===== config.mk =====
export PLATFORM = ihp-sg13g2
export DESIGN_NAME = seq_detector_param
export DESIGN_NICKNAME = d
export VERILOG_FILES = /design/src/rtl/seq_detector_param.sv
export SDC_FILE = /design/constraint.sdc
export NUM_CORES = 1
export LEC_CHECK = 0
export BUFFER_PORTS_ARGS = -buffer_cell sg13g2_buf_2
export CORE_MARGIN = 30
export CORE_UTILIZATION = 30
export DETAILED_ROUTE_END_ITERATION = 12
export PLACE_DENSITY = 0.49
export SYNTH_ARGS = -nofsm -noshare
export SYNTH_HDL_FRONTEND = slang
export SYNTH_SLANG_ARGS = --single-unit

===== constraint.sdc =====
create_clock -name clk -period 1.9 [get_ports clk]
set_clock_uncertainty 0.15 [all_clocks]
set_input_delay 0.285 -clock clk [delete_from_list [all_inputs] [get_ports clk]]
set_output_delay 0.285 -clock clk [all_outputs]
set_load 0.005 [all_outputs]

===== src/rtl/seq_detector_param.sv =====
// seq_detector_param: parametrised serial pattern detector with
// compare mask, overlap mode, valid qualifier and saturating counter.
module seq_detector_param #(
  parameter int PAT_LEN = 4,
  parameter int CNT_W   = 8,
  parameter int FILL_W  = $clog2(PAT_LEN+1)
) (
  input  logic               clk,
  input  logic               reset,
  input  logic               cfg_load,
  input  logic [PAT_LEN-1:0] cfg_pattern,
  input  logic [PAT_LEN-1:0] cfg_mask,
  input  logic               cfg_overlap,
  input  logic               in_valid,
  input  logic               input_bit,
  input  logic               clr_count,
  output logic               match,
  output logic [CNT_W-1:0]   match_count,
  output logic               sat,
  output logic [FILL_W-1:0]  fill
);

  localparam logic [FILL_W-1:0] FULL  = FILL_W'(PAT_LEN);
  localparam logic [FILL_W-1:0] ARMED = FILL_W'(PAT_LEN-1);

  logic [PAT_LEN-1:0] history;
  logic [PAT_LEN-1:0] pattern;
  logic [PAT_LEN-1:0] mask;
  logic               overlap;

  logic [PAT_LEN-1:0] window;
  logic               accept;
  logic               hit;

  logic [PAT_LEN-1:0] history_nxt;
  logic [FILL_W-1:0]  fill_nxt;
  logic [CNT_W-1:0]   cnt_nxt;
  logic               sat_nxt;

  assign accept = in_valid & ~cfg_load;
  assign window = {history[PAT_LEN-2:0], input_bit};

  // fill gate keeps stale zeros in history from completing a match
  assign hit = accept
            && (((window ^ pattern) & mask) == '0)
            && (fill >= ARMED);

  always_comb begin
    history_nxt = history;
    fill_nxt    = fill;
    unique case (1'b1)
      cfg_load: begin
        history_nxt = '0;
        fill_nxt    = '0;
      end
      accept: begin
        if (hit && !overlap) begin
          history_nxt = '0;
          fill_nxt    = '0;
        end else begin
          history_nxt = window;
          fill_nxt    = (fill == FULL) ? FULL : fill + 1'b1;
        end
      end
      default: ;
    endcase
  end

  // clear has priority over a same-cycle hit
  always_comb begin
    cnt_nxt = match_count;
    sat_nxt = sat;
    if (clr_count) begin
      cnt_nxt = '0;
      sat_nxt = 1'b0;
    end else begin
      if (hit && (match_count != '1))
        cnt_nxt = match_count + 1'b1;
      sat_nxt = sat | (cnt_nxt == '1);
    end
  end

  always_ff @(posedge clk or negedge reset) begin
    if (!reset) begin
      history     <= '0;
      pattern     <= '0;
      mask        <= '1;
      overlap     <= 1'b1;
      fill        <= '0;
      match       <= 1'b0;
      match_count <= '0;
      sat         <= 1'b0;
    end else begin
      if (cfg_load) begin
        pattern <= cfg_pattern;
        mask    <= cfg_mask;
        overlap <= cfg_overlap;
      end
      history     <= history_nxt;
      fill        <= fill_nxt;
      match       <= hit;
      match_count <= cnt_nxt;
      sat         <= sat_nxt;
    end
  end

endmodule


==> run metrics, run 1 <==
flop2flop setup slack=250 ps; max capacitance violation total=0; Yosys reg bits=25; initial core utilization=30.73%; horizontal die dimension=144.6 um; Final Total Pwr=0.001025 W; DP Area=2420 um^2; wire per inst=26.43 um; class of the most critical hold timing path=in2reg; count of unresolved DRC violations after routing=0; clock-pin slew on the worst setup and hold paths=50 ps; max-fanout violation count=0; post-CTS resize count=0; initial antenna violation count=0; Die Height=144.6 um; maximum number of pins on one net before global-route repair=9; Slew HR=87.29%; Critical Path End Type=flop; die area=20,900 um^2; detailed-route wire length=4.281 mm; Remaining Overflow, GRT=0; Ys Warns=1; critical register-to-register path startpoint=fill[1]; worst supply voltage drop on vdd=1665 uV; pin slew with the least headroom to its limit=318.8 ps; H-tree levels=2; post-CTS setup buffers=0; First-pass DRT Iterations=4; number of clock sinks seen by CTS=25; netlist area before placement=2146 um^2; Metal4 track demand over resource=0.04229%; hpwl dp=3.465 mm; overall track demand over capacity in global routing=2.871%; final hold viol count=0; grt Metal3 use=5.109%; unrepaired setup endpoints after global routing=false; Metal2 track demand over resource in global routing=6.471%; number of nets still failing antenna checks after routing=0; DR iter-0 viols=36; ratio of routed vias to standard cells=6.006; ratio of cells with drive above 1 in the final layout=19.75%; launching instance or port of the critical path=fill[1]; final-report setup violation count=0; wire length of the first global-routing pass=6.768 mm; cell count after synthesis=122; clock root buffer master=buf_4; Via Count=973; total negative setup slack=0 ps; number of clock buffers inserted by TritonCTS=5; Std-Cell Rows=22; prevailing post-synth register cell=dfrbpq_1; time the final worst path needs with I/O delays and setup=1649 ps; number of nets produced by synthesis=137; final std cells w/o fill=162; status=complete, no violations; sequential fraction of design power=72.4%; Net Sw Power=0.0001609 W; count of antenna diodes in the layout=0; share of the clock period used by the worst path=86.78%; synthesized area per cell=17.59 um^2; largest fanout of any net on the critical path=6; net switching share of the total power=15.69%; post-route cell area=2509 um^2; most heavily used metal layer in global routing=Metal2; Skew-Pair Late Insertion Delay=200 ps; maximum clock frequency=606.5 MHz; reg-to-reg endpoint=match_count[2]; Clk pwr share=21.5%; CTS Buffer Depth=2; startpoint of the most critical hold path=clr_count; cell count of the worst hold path=2; worst hold margin=47.25 ps; number of fillers in the final layout=460; depth of the worst register-to-register path=6; Syn-to-layout area delta=16.91%; # port buffers=27; number of ports placed on the die boundary=28; hold buffer count at cts=0; vias in the first global route=1,056; Routability Congestion=0.5024; endpoint required time on the critical path=1830 ps; Pins Over Slew Limit=0; standby leakage power=288.3 nW; Placeable Area=6985 um^2; TritonCTS clock tree=built; kind of critical path=reg2reg; Cell Pwr Density=408.6 nW/um^2; cell internal pwr=0.0008642 W; Well Taps=0; arrival time of the worst setup path=1580 ps; number of instances in the placed design=154; Seq/Total Area, Yosys=57.06%; end point of the worst hold path=match_count[2]; portion of total power attributed to combinational logic=6.2%; distinct cell type count of the synthesized netlist=22; Worst Setup Start Kind=flop; final net count=176
==> stage by stage <==
step           setup slack [ps]  utilization [%]
6_report                  251.1            35.92
5_1_grt                   129.5            35.92
4_1_cts                   276.8            35.92
3_5_place_dp              269.4            34.65
3_3_place_gp              326.6            34.65
2_1_floorplan             592.8                -
==> cells by family after synthesis <==
| group | after synthesis | synth area share, % |
|---|---|---|
| compound gates | 29 | 13.01 |
| mux | 5 | 4.227 |
| flops | 25 | 57.06 |
| buf+inv | 13 | 3.973 |
| simple gates | 46 | 19.02 |
| xor+xnor | 4 | 2.705 |
==> layout make-up <==
cell class                 instances  area [um^2]  area share, %
timing repair buffer              36        310.3          12.36
clock buffer                       5        72.58          2.892
multi-input combinational         84        836.4          33.33
clock inverter                     3        16.33         0.6508
sequential                        25         1225          48.81
inverter                           9        48.99          1.952
==> power by group through the flow <==
| stage | Combinational (W) | Clock, W | Sequential [W] |
|---|---|---|---|
| CTS | 0.0000643 | 0.000226 | 0.000742 |
| floorplan | 0.0000339 | 0 | 0.000749 |
| global route | 0.0000720 | 0.000244 | 0.000744 |
| detailed placement | 0.0000642 | 0 | 0.000752 |
| global placement | 0.0000624 | 0 | 0.000752 |
| finish | 0.0000632 | 0.000220 | 0.000742 |
==> worst max path at each step <==
stage / slack [ps] / end / cells after the start
2_1_floorplan: 590 / match_count[6] / 6
3_3_place_gp: 330 / match_count[2] / 7
3_5_place_dp: 270 / match_count[2] / 7
4_1_cts: 280 / match_count[2] / 6
5_1_grt: 130 / match_count[2] / 6
6_report: 250 / match_count[2] / 6
==> sequential cells by signal, indices dropped and copies added, names as in the netlist <==
register and flops:
mask 4, match 1, overlap 1, match_count 8, sat 1, pattern 4, history 3, fill 3
==> critical path: stages (launching register included) <==
cell and delay (ps):
dfrbpq_1 240, nand2_1 110, a221oi_1 290, nand4_1 350, buf_1 170, or3_1 160, a21oi_1 70
==> Yosys cell counts (all sizes together), types with 4 or more instances <==
| library cell | n | area share (%) |
|---|---|---|
| dfrbpq | 25 | 57 |
| a21oi | 16 | 6.8 |
| nor2 | 15 | 5.1 |
| inv | 9 | 2.3 |
| nand2 | 8 | 2.7 |
| o21ai | 7 | 3.0 |
| mux2 | 5 | 4.2 |
| nand4 | 5 | 2.5 |
| nor3 | 5 | 2.1 |
| a22oi | 4 | 2.0 |
| buf | 4 | 1.7 |
| nand3 | 4 | 1.7 |
| xor2 | 4 | 2.7 |
==> placed cells by master, fill, tap and decap left out, drive strengths merged <==
cell,n
nor3,5
a221oi,1
mux2,5
nand2b,2
nand4,5
and3,1
or3,1
nor2,15
nand2,8
or4,2
a21oi,16
buf,41
a21o,1
inv,12
and4,1
xor2,4
o21ai,7
and2,2
a22oi,4
dfrbpq,25
nand3,4
==> metal layers <==
| layer | up-vias | wire [um] |
|---|---|---|
| Metal5 | - | 0 |
| Metal4 | 0 | 48 |
| Metal3 | 14 | 2047 |
| Metal2 | 429 | 2185 |
| Metal1 | 530 | - |
Note: power is estimated with default switching activity, not from simulation.
==> run 2: changes to the inputs <==
Settings changed: PLACE_DENSITY 0.49 to 0.61, REMOVE_ABC_BUFFERS from default to 1.
==> run 2 against run 1 <==
Compared with the run above:
- combinational power is 0.8% higher
- utilization shrank 0.10 points
- largest power group unchanged
- worst hold slack better by 22 ps
- first-iteration DRC count down 8.3%
- routed wire length grew 1.6%
- die area unchanged
- register-to-register slack about the same
- critical path type unchanged
- sequential power is essentially flat
- flip-flop and latch count unchanged
==> run metrics, run 2 (synthesized netlist as in run 1, its figures left out) <==
pin slew with the least headroom to its limit=397.7 ps (+78.94 ps); maximum clock frequency=607.8 MHz (+0.21%); count of antenna diodes in the layout=0 (unchanged); Syn-to-layout area delta=16.57%; maximum number of pins on one net before global-route repair=9 (unchanged); standby leakage power=287.0 nW (-0.45%); cell internal pwr=0.0008640 W (about the same); Metal2 track demand over resource in global routing=6.005% (-0.47 points); initial antenna violation count=0 (unchanged); arrival time of the worst setup path=1560 ps (-20 ps); Largest regs=match_count (8), mask (4), pattern (4); Cell Pwr Density=409.1 nW/um^2 (+0.12%); capture point of the critical path=match_count[6]; post-route cell area=2502 um^2 (-0.29%); critical register-to-register path startpoint=fill[0]; number of fillers in the final layout=465 (+1.1%); die area=20,900 um^2 (unchanged); First-pass DRT Iterations=4 (unchanged); # port buffers=27 (unchanged); number of clock sinks seen by CTS=25 (unchanged); Well Taps=0 (unchanged); Routability Congestion=0.5272 (+4.9%); most heavily used metal layer in global routing=Metal2; Net Sw Power=0.0001593 W (-1.0%); worst stage delay on the critical path=420 ps (+70 ps); post-CTS resize count=0 (unchanged); number of ports placed on the die boundary=28 (unchanged); DR iter-0 viols=33 (-8.3%); kind of critical path=reg2reg; Critical Path, Cell by Cell=nand2_1, a221oi_1, nand4_1, or4_1, a21oi_1; TritonCTS clock tree=built; Slew HR=84.14% (-3.1 points); final net count=175 (-0.57%); Critical Path Stages=5 (-1); final-report setup violation count=0 (unchanged); Remaining Overflow, GRT=0 (unchanged); cell with the biggest individual delay on the critical path=nand4_1; register with the highest flop count=match_count; Pins Over Slew Limit=0 (unchanged); time the final worst path needs with I/O delays and setup=1645 ps (-3.498 ps); Skew-Pair Late Insertion Delay=190 ps (about the same); largest fanout of any net on the critical path=8 (+2); portion of total power attributed to combinational logic=6.2% (about the same); ratio of cells with drive above 1 in the final layout=19.88% (+0.12 points); final hold viol count=0 (unchanged); CTS Buffer Depth=2 (unchanged); horizontal die dimension=144.6 um (unchanged); DP Area=2413 um^2 (-0.30%); launching instance or port of the critical path=fill[0]; detailed-route wire length=4.351 mm (+1.6%); crit-path leading delay family=simple AND/OR/NAND/NOR gates; status=complete, no violations; Via Count=979 (+0.62%); worst supply voltage drop on vdd=2500 uV (+50%); max capacitance violation total=0 (unchanged); vias in the first global route=1,021 (-3.3%); top library cells by usage in the layout, fill and taps aside=27 x buf_2, 25 x dfrbpq_1, 16 x a21oi_1; number of nets still failing antenna checks after routing=0 (unchanged); wire length of the first global-routing pass=6.638 mm (-1.9%); endpoint required time on the critical path=1820 ps (about the same); share of the clock period used by the worst path=86.60% (-0.18 points); hold buffer count at cts=0 (unchanged); clock root buffer master=buf_4; total negative setup slack=0 ps (unchanged); max-fanout violation count=0 (unchanged); reg-to-reg endpoint=match_count[6]; Metal4 track demand over resource=0% (-0.042 points); net switching share of the total power=15.56% (-0.13 points); Die Height=144.6 um (unchanged); most common cell after layout, fill and taps aside=buf_2; Std-Cell Rows=22 (unchanged); overall track demand over capacity in global routing=2.834% (-0.037 points); count of unresolved DRC violations after routing=0 (unchanged); hpwl dp=3.476 mm (+0.30%); ratio of routed vias to standard cells=6.081 (+1.2%); unrepaired setup endpoints after global routing=false; wire per inst=27.02 um (+2.3%); post-CTS setup buffers=0 (unchanged); initial core utilization=30.73% (unchanged); sum of Metal4 wire segment lengths after detailed routing=49 um (+2.1%); Clk pwr share=21.2% (-0.3 points); routed length on Metal2=2.074 mm (-5.1%); clock-pin slew on the worst setup and hold paths=50 ps (about the same); Worst Setup Start Kind=flop; H-tree levels=2 (unchanged); flop2flop setup slack=250 ps (about the same); Placeable Area=6985 um^2 (unchanged); Critical Path End Type=flop; grt Metal3 use=5.372% (+0.26 points); class of the most critical hold timing path=in2reg; combined buffer and inverter count along the critical path=0 (-1); depth of the worst register-to-register path=5 (-1); total length of routed Metal3 wires=2.226 mm (+8.7%); flip-flop count of the largest register after layout=8 (unchanged); sequential fraction of design power=72.5% (about the same); number of clock buffers inserted by TritonCTS=5 (unchanged)
==> run 2: worst reg2reg max path, delay by kind of cell (launching register included) <==
kind / cells / stage delay, ps
AND/OR/NAND/NOR: 3 / 810
flip-flops: 1 / 230
AO/OA/AOI/OAI: 2 / 330
==> run 2: stage by stage <==
stage,total power [W],hold slack [ps],util [%],instances,worst slack [ps]
floorplan,0.0007787,120.8,-,118,414.0
global placement,0.0008133,129.7,34.55,153,275.6
detailed placement,0.0008160,132.4,34.55,153,200.1
CTS,0.001034,58.09,35.82,161,263.9
global route,0.001060,48.54,35.82,161,129.8
finish,0.001024,69.02,35.82,161,254.6
==> run 2: how the worst min path moves through the flow <==
stage | startpoint | to | slack, ps | depth (start not counted)
after floorplan | sat | sat | 120 | 2
after global placement | sat | sat | 130 | 2
after detailed placement | sat | sat | 130 | 2
after CTS | cfg_overlap | overlap | 60 | 2
after global routing | cfg_mask[3] | mask[3] | 50 | 2
final | cfg_mask[3] | mask[3] | 70 | 2
==> run 2: area by class of cell <==
class | count | area, um^2 | share of cell area [%]
Clock buffer | 5 | 72.58 | 2.901
Clock inverter | 3 | 16.33 | 0.6526
Inverter | 9 | 48.99 | 1.958
Multi-Input combinational cell | 84 | 836.4 | 33.43
Sequential cell | 25 | 1225 | 48.95
Timing Repair Buffer | 35 | 303.0 | 12.11
==> run 2: power groups by stage <==
stage          Sequential, W  Combinational, W  Clock, W
2_1_floorplan       0.000749         0.0000295         0
3_3_place_gp        0.000751         0.0000623         0
3_5_place_dp        0.000752         0.0000642         0
4_1_cts             0.000742         0.0000647  0.000227
5_1_grt             0.000744         0.0000706  0.000245
6_report            0.000742         0.0000637  0.000217
==> run 2: routing by layer <==
layer   vias to the layer above  share of wire, %
Metal3                       12                51
Metal1                      524                 -
Metal2                      443                48
Metal5                        -                 0
Metal4                        0               1.1
==> run 3: changes to the inputs <==
Settings changed: CORE_UTILIZATION 30 to 53, PLACE_DENSITY 0.61 to 0.92.
==> run 3 against run 2 <==
Compared with the run above:
- flip-flop and latch count stayed put
- combinational power is 3% higher
- sequential share of layout area is 0.54 points higher
- utilization is 29 points higher
- first-iteration DRC count grew to 2.8 times the previous value
- critical path depth is 1 higher
- largest power group unchanged
==> run metrics, run 3 (synthesized netlist as in run 1, its figures left out) <==
worst supply voltage drop on vdd=3965 uV (+59%); die area=15,290 um^2 (-27%); final net count=175 (unchanged); overall track demand over capacity in global routing=3.971% (+1.1 points); # port buffers=27 (unchanged); crit-path leading delay family=simple AND/OR/NAND/NOR gates; Skew-Pair Late Insertion Delay=210 ps (+20 ps); standby leakage power=95.18 nW (-67%); Clk pwr share=17.9% (-3.3 points); Well Taps=0 (unchanged); share of the clock period used by the worst path=87.55% (+0.95 points); Net Sw Power=0.0001628 W (+2.2%); ratio of cells with drive above 1 in the final layout=19.88% (unchanged); cell internal pwr=0.0008141 W (-5.8%); kind of critical path=reg2reg; Via Count=1,040 (+6.2%); reg-to-reg endpoint=match_count[1]; Largest regs=match_count (8), mask (4), pattern (4); top library cells by usage in the layout, fill and taps aside=32 x buf_2, 25 x dfrbpq_1, 16 x a21oi_1; Syn-to-layout area delta=15.30%; vias in the first global route=1,072 (+5.0%); total negative setup slack=0 ps (unchanged); CTS Buffer Depth=2 (unchanged); Worst Setup Start Kind=flop; largest fanout of any net on the critical path=8 (unchanged); time the final worst path needs with I/O delays and setup=1663 ps (+18.08 ps); initial core utilization=56.01% (+25 points); post-CTS setup buffers=0 (unchanged); Placeable Area=3832 um^2 (-45%); clock-pin slew on the worst setup and hold paths=80 ps (+30 ps); Pins Over Slew Limit=0 (unchanged); ratio of routed vias to standard cells=6.460 (+6.2%); Remaining Overflow, GRT=0 (unchanged); flop2flop setup slack=240 ps (-20 ps); maximum number of pins on one net before global-route repair=9 (unchanged); status=complete, no violations; count of unresolved DRC violations after routing=0 (unchanged); number of ports placed on the die boundary=28 (unchanged); routed length on Metal2=2.168 mm (+4.5%); final std cells w/o fill=161 (unchanged); clock root buffer master=buf_2; endpoint required time on the critical path=1850 ps (+30 ps); First-pass DRT Iterations=4 (unchanged); arrival time of the worst setup path=1620 ps (+60 ps); wire per inst=26.85 um (-0.64%); Critical Path End Type=flop; flip-flop count of the largest register after layout=8 (unchanged); total length of routed Metal3 wires=2.062 mm (-7.4%); Die Height=123.6 um (-14%); hpwl dp=3.397 mm (-2.3%); max capacitance violation total=0 (unchanged); pre-CTS setup slack=198.6 ps (-1.481 ps); Critical Path, Cell by Cell=nand2_1, a221oi_1, nand4_1, buf_1, o21ai_1, a21oi_1; TritonCTS clock tree=built; number of instances in the placed design=153 (unchanged); combined buffer and inverter count along the critical path=1 (+1); Std-Cell Rows=16 (-27%); number of clock sinks seen by CTS=25 (unchanged); final-report setup violation count=0 (unchanged); final hold viol count=0 (unchanged); sequential fraction of design power=75.4% (+2.9 points); cell with the biggest individual delay on the critical path=nand4_1; detailed-route wire length=4.323 mm (-0.64%); sum of Metal4 wire segment lengths after detailed routing=92 um (+88%); Routability Congestion=0.5168 (-2.0%); launching instance or port of the critical path=fill[1]; number of clock buffers inserted by TritonCTS=5 (unchanged); capture point of the critical path=match_count[1]; setup slack after layout=236.5 ps (-18.08 ps); max-fanout violation count=0 (unchanged); worst hold margin=40.68 ps (-28.34 ps); register with the highest flop count=match_count; startpoint of the most critical hold path=cfg_mask[3]; Critical Path Stages=6 (+1); critical register-to-register path startpoint=fill[1]; DR iter-0 viols=92 (+180%); hold buffer count at cts=0 (unchanged); Slew HR=85.09% (+0.95 points); worst stage delay on the critical path=410 ps (about the same); post-route cell area=2475 um^2 (-1.1%); class of the most critical hold timing path=in2reg; initial antenna violation count=0 (unchanged); wire length of the first global-routing pass=6.868 mm (+3.5%); portion of total power attributed to combinational logic=6.7% (+0.5 points); depth of the worst register-to-register path=6 (+1); Cell Pwr Density=394.8 nW/um^2 (-3.5%); net switching share of the total power=16.66% (+1.1 points); DP Area=2413 um^2 (unchanged); post-CTS resize count=0 (unchanged); maximum clock frequency=601.2 MHz (-1.1%); H-tree levels=2 (unchanged); count of antenna diodes in the layout=0 (unchanged); most common cell after layout, fill and taps aside=buf_2; pin slew with the least headroom to its limit=373.8 ps (-23.94 ps); unrepaired setup endpoints after global routing=false; horizontal die dimension=123.6 um (-14%); number of nets still failing antenna checks after routing=0 (unchanged)
==> run 3: cell types whose count changed in the layout (fill, tap and decap cells not counted) <==
cell and delta:
buf_4 -5, buf_2 +5
==> run 3: power groups by stage <==
stage | Clock (W) | Sequential [W] | Combinational (W)
floorplan | 0 | 0.000749 | 0.0000295
global placement | 0 | 0.000751 | 0.0000611
detailed placement | 0 | 0.000751 | 0.0000653
CTS | 0.000178 | 0.000736 | 0.0000653
global route | 0.000199 | 0.000737 | 0.0000714
finish | 0.000175 | 0.000737 | 0.0000655
==> run 3: layout make-up <==
class,count,area (um^2)
fillers,205,1357
flip-flops and latches,25,1225
multi-input cells,84,836.4
repair buffers,35,303.0
inverters,9,48.99
clock buffers,5,45.36
clock inverters,3,16.33
==> run 3: worst min-delay path by stage <==
stage	to	slack, ps	cells after the start
3_3_place_gp	sat	140	2
2_1_floorplan	sat	120	2
5_1_grt	mask[2]	10	2
6_report	mask[3]	40	2
3_5_place_dp	sat	140	2
4_1_cts	mask[2]	30	2
==> run 3: routing by layer <==
metal	share of wire [%]	vias up	global-route usage, %
Metal1	-	521	-
Metal2	50	494	9.324
Metal3	48	25	6.825
Metal4	2.1	0	0
Metal5	0	-	0
==> run 3: metrics by stage <==
stage | total power, W | util, %
2_1_floorplan | 0.0007787 | -
3_3_place_gp | 0.0008119 | 62.97
3_5_place_dp | 0.0008164 | 62.97
4_1_cts | 0.0009802 | 64.58
5_1_grt | 0.001007 | 64.58
6_report | 0.0009770 | 64.58
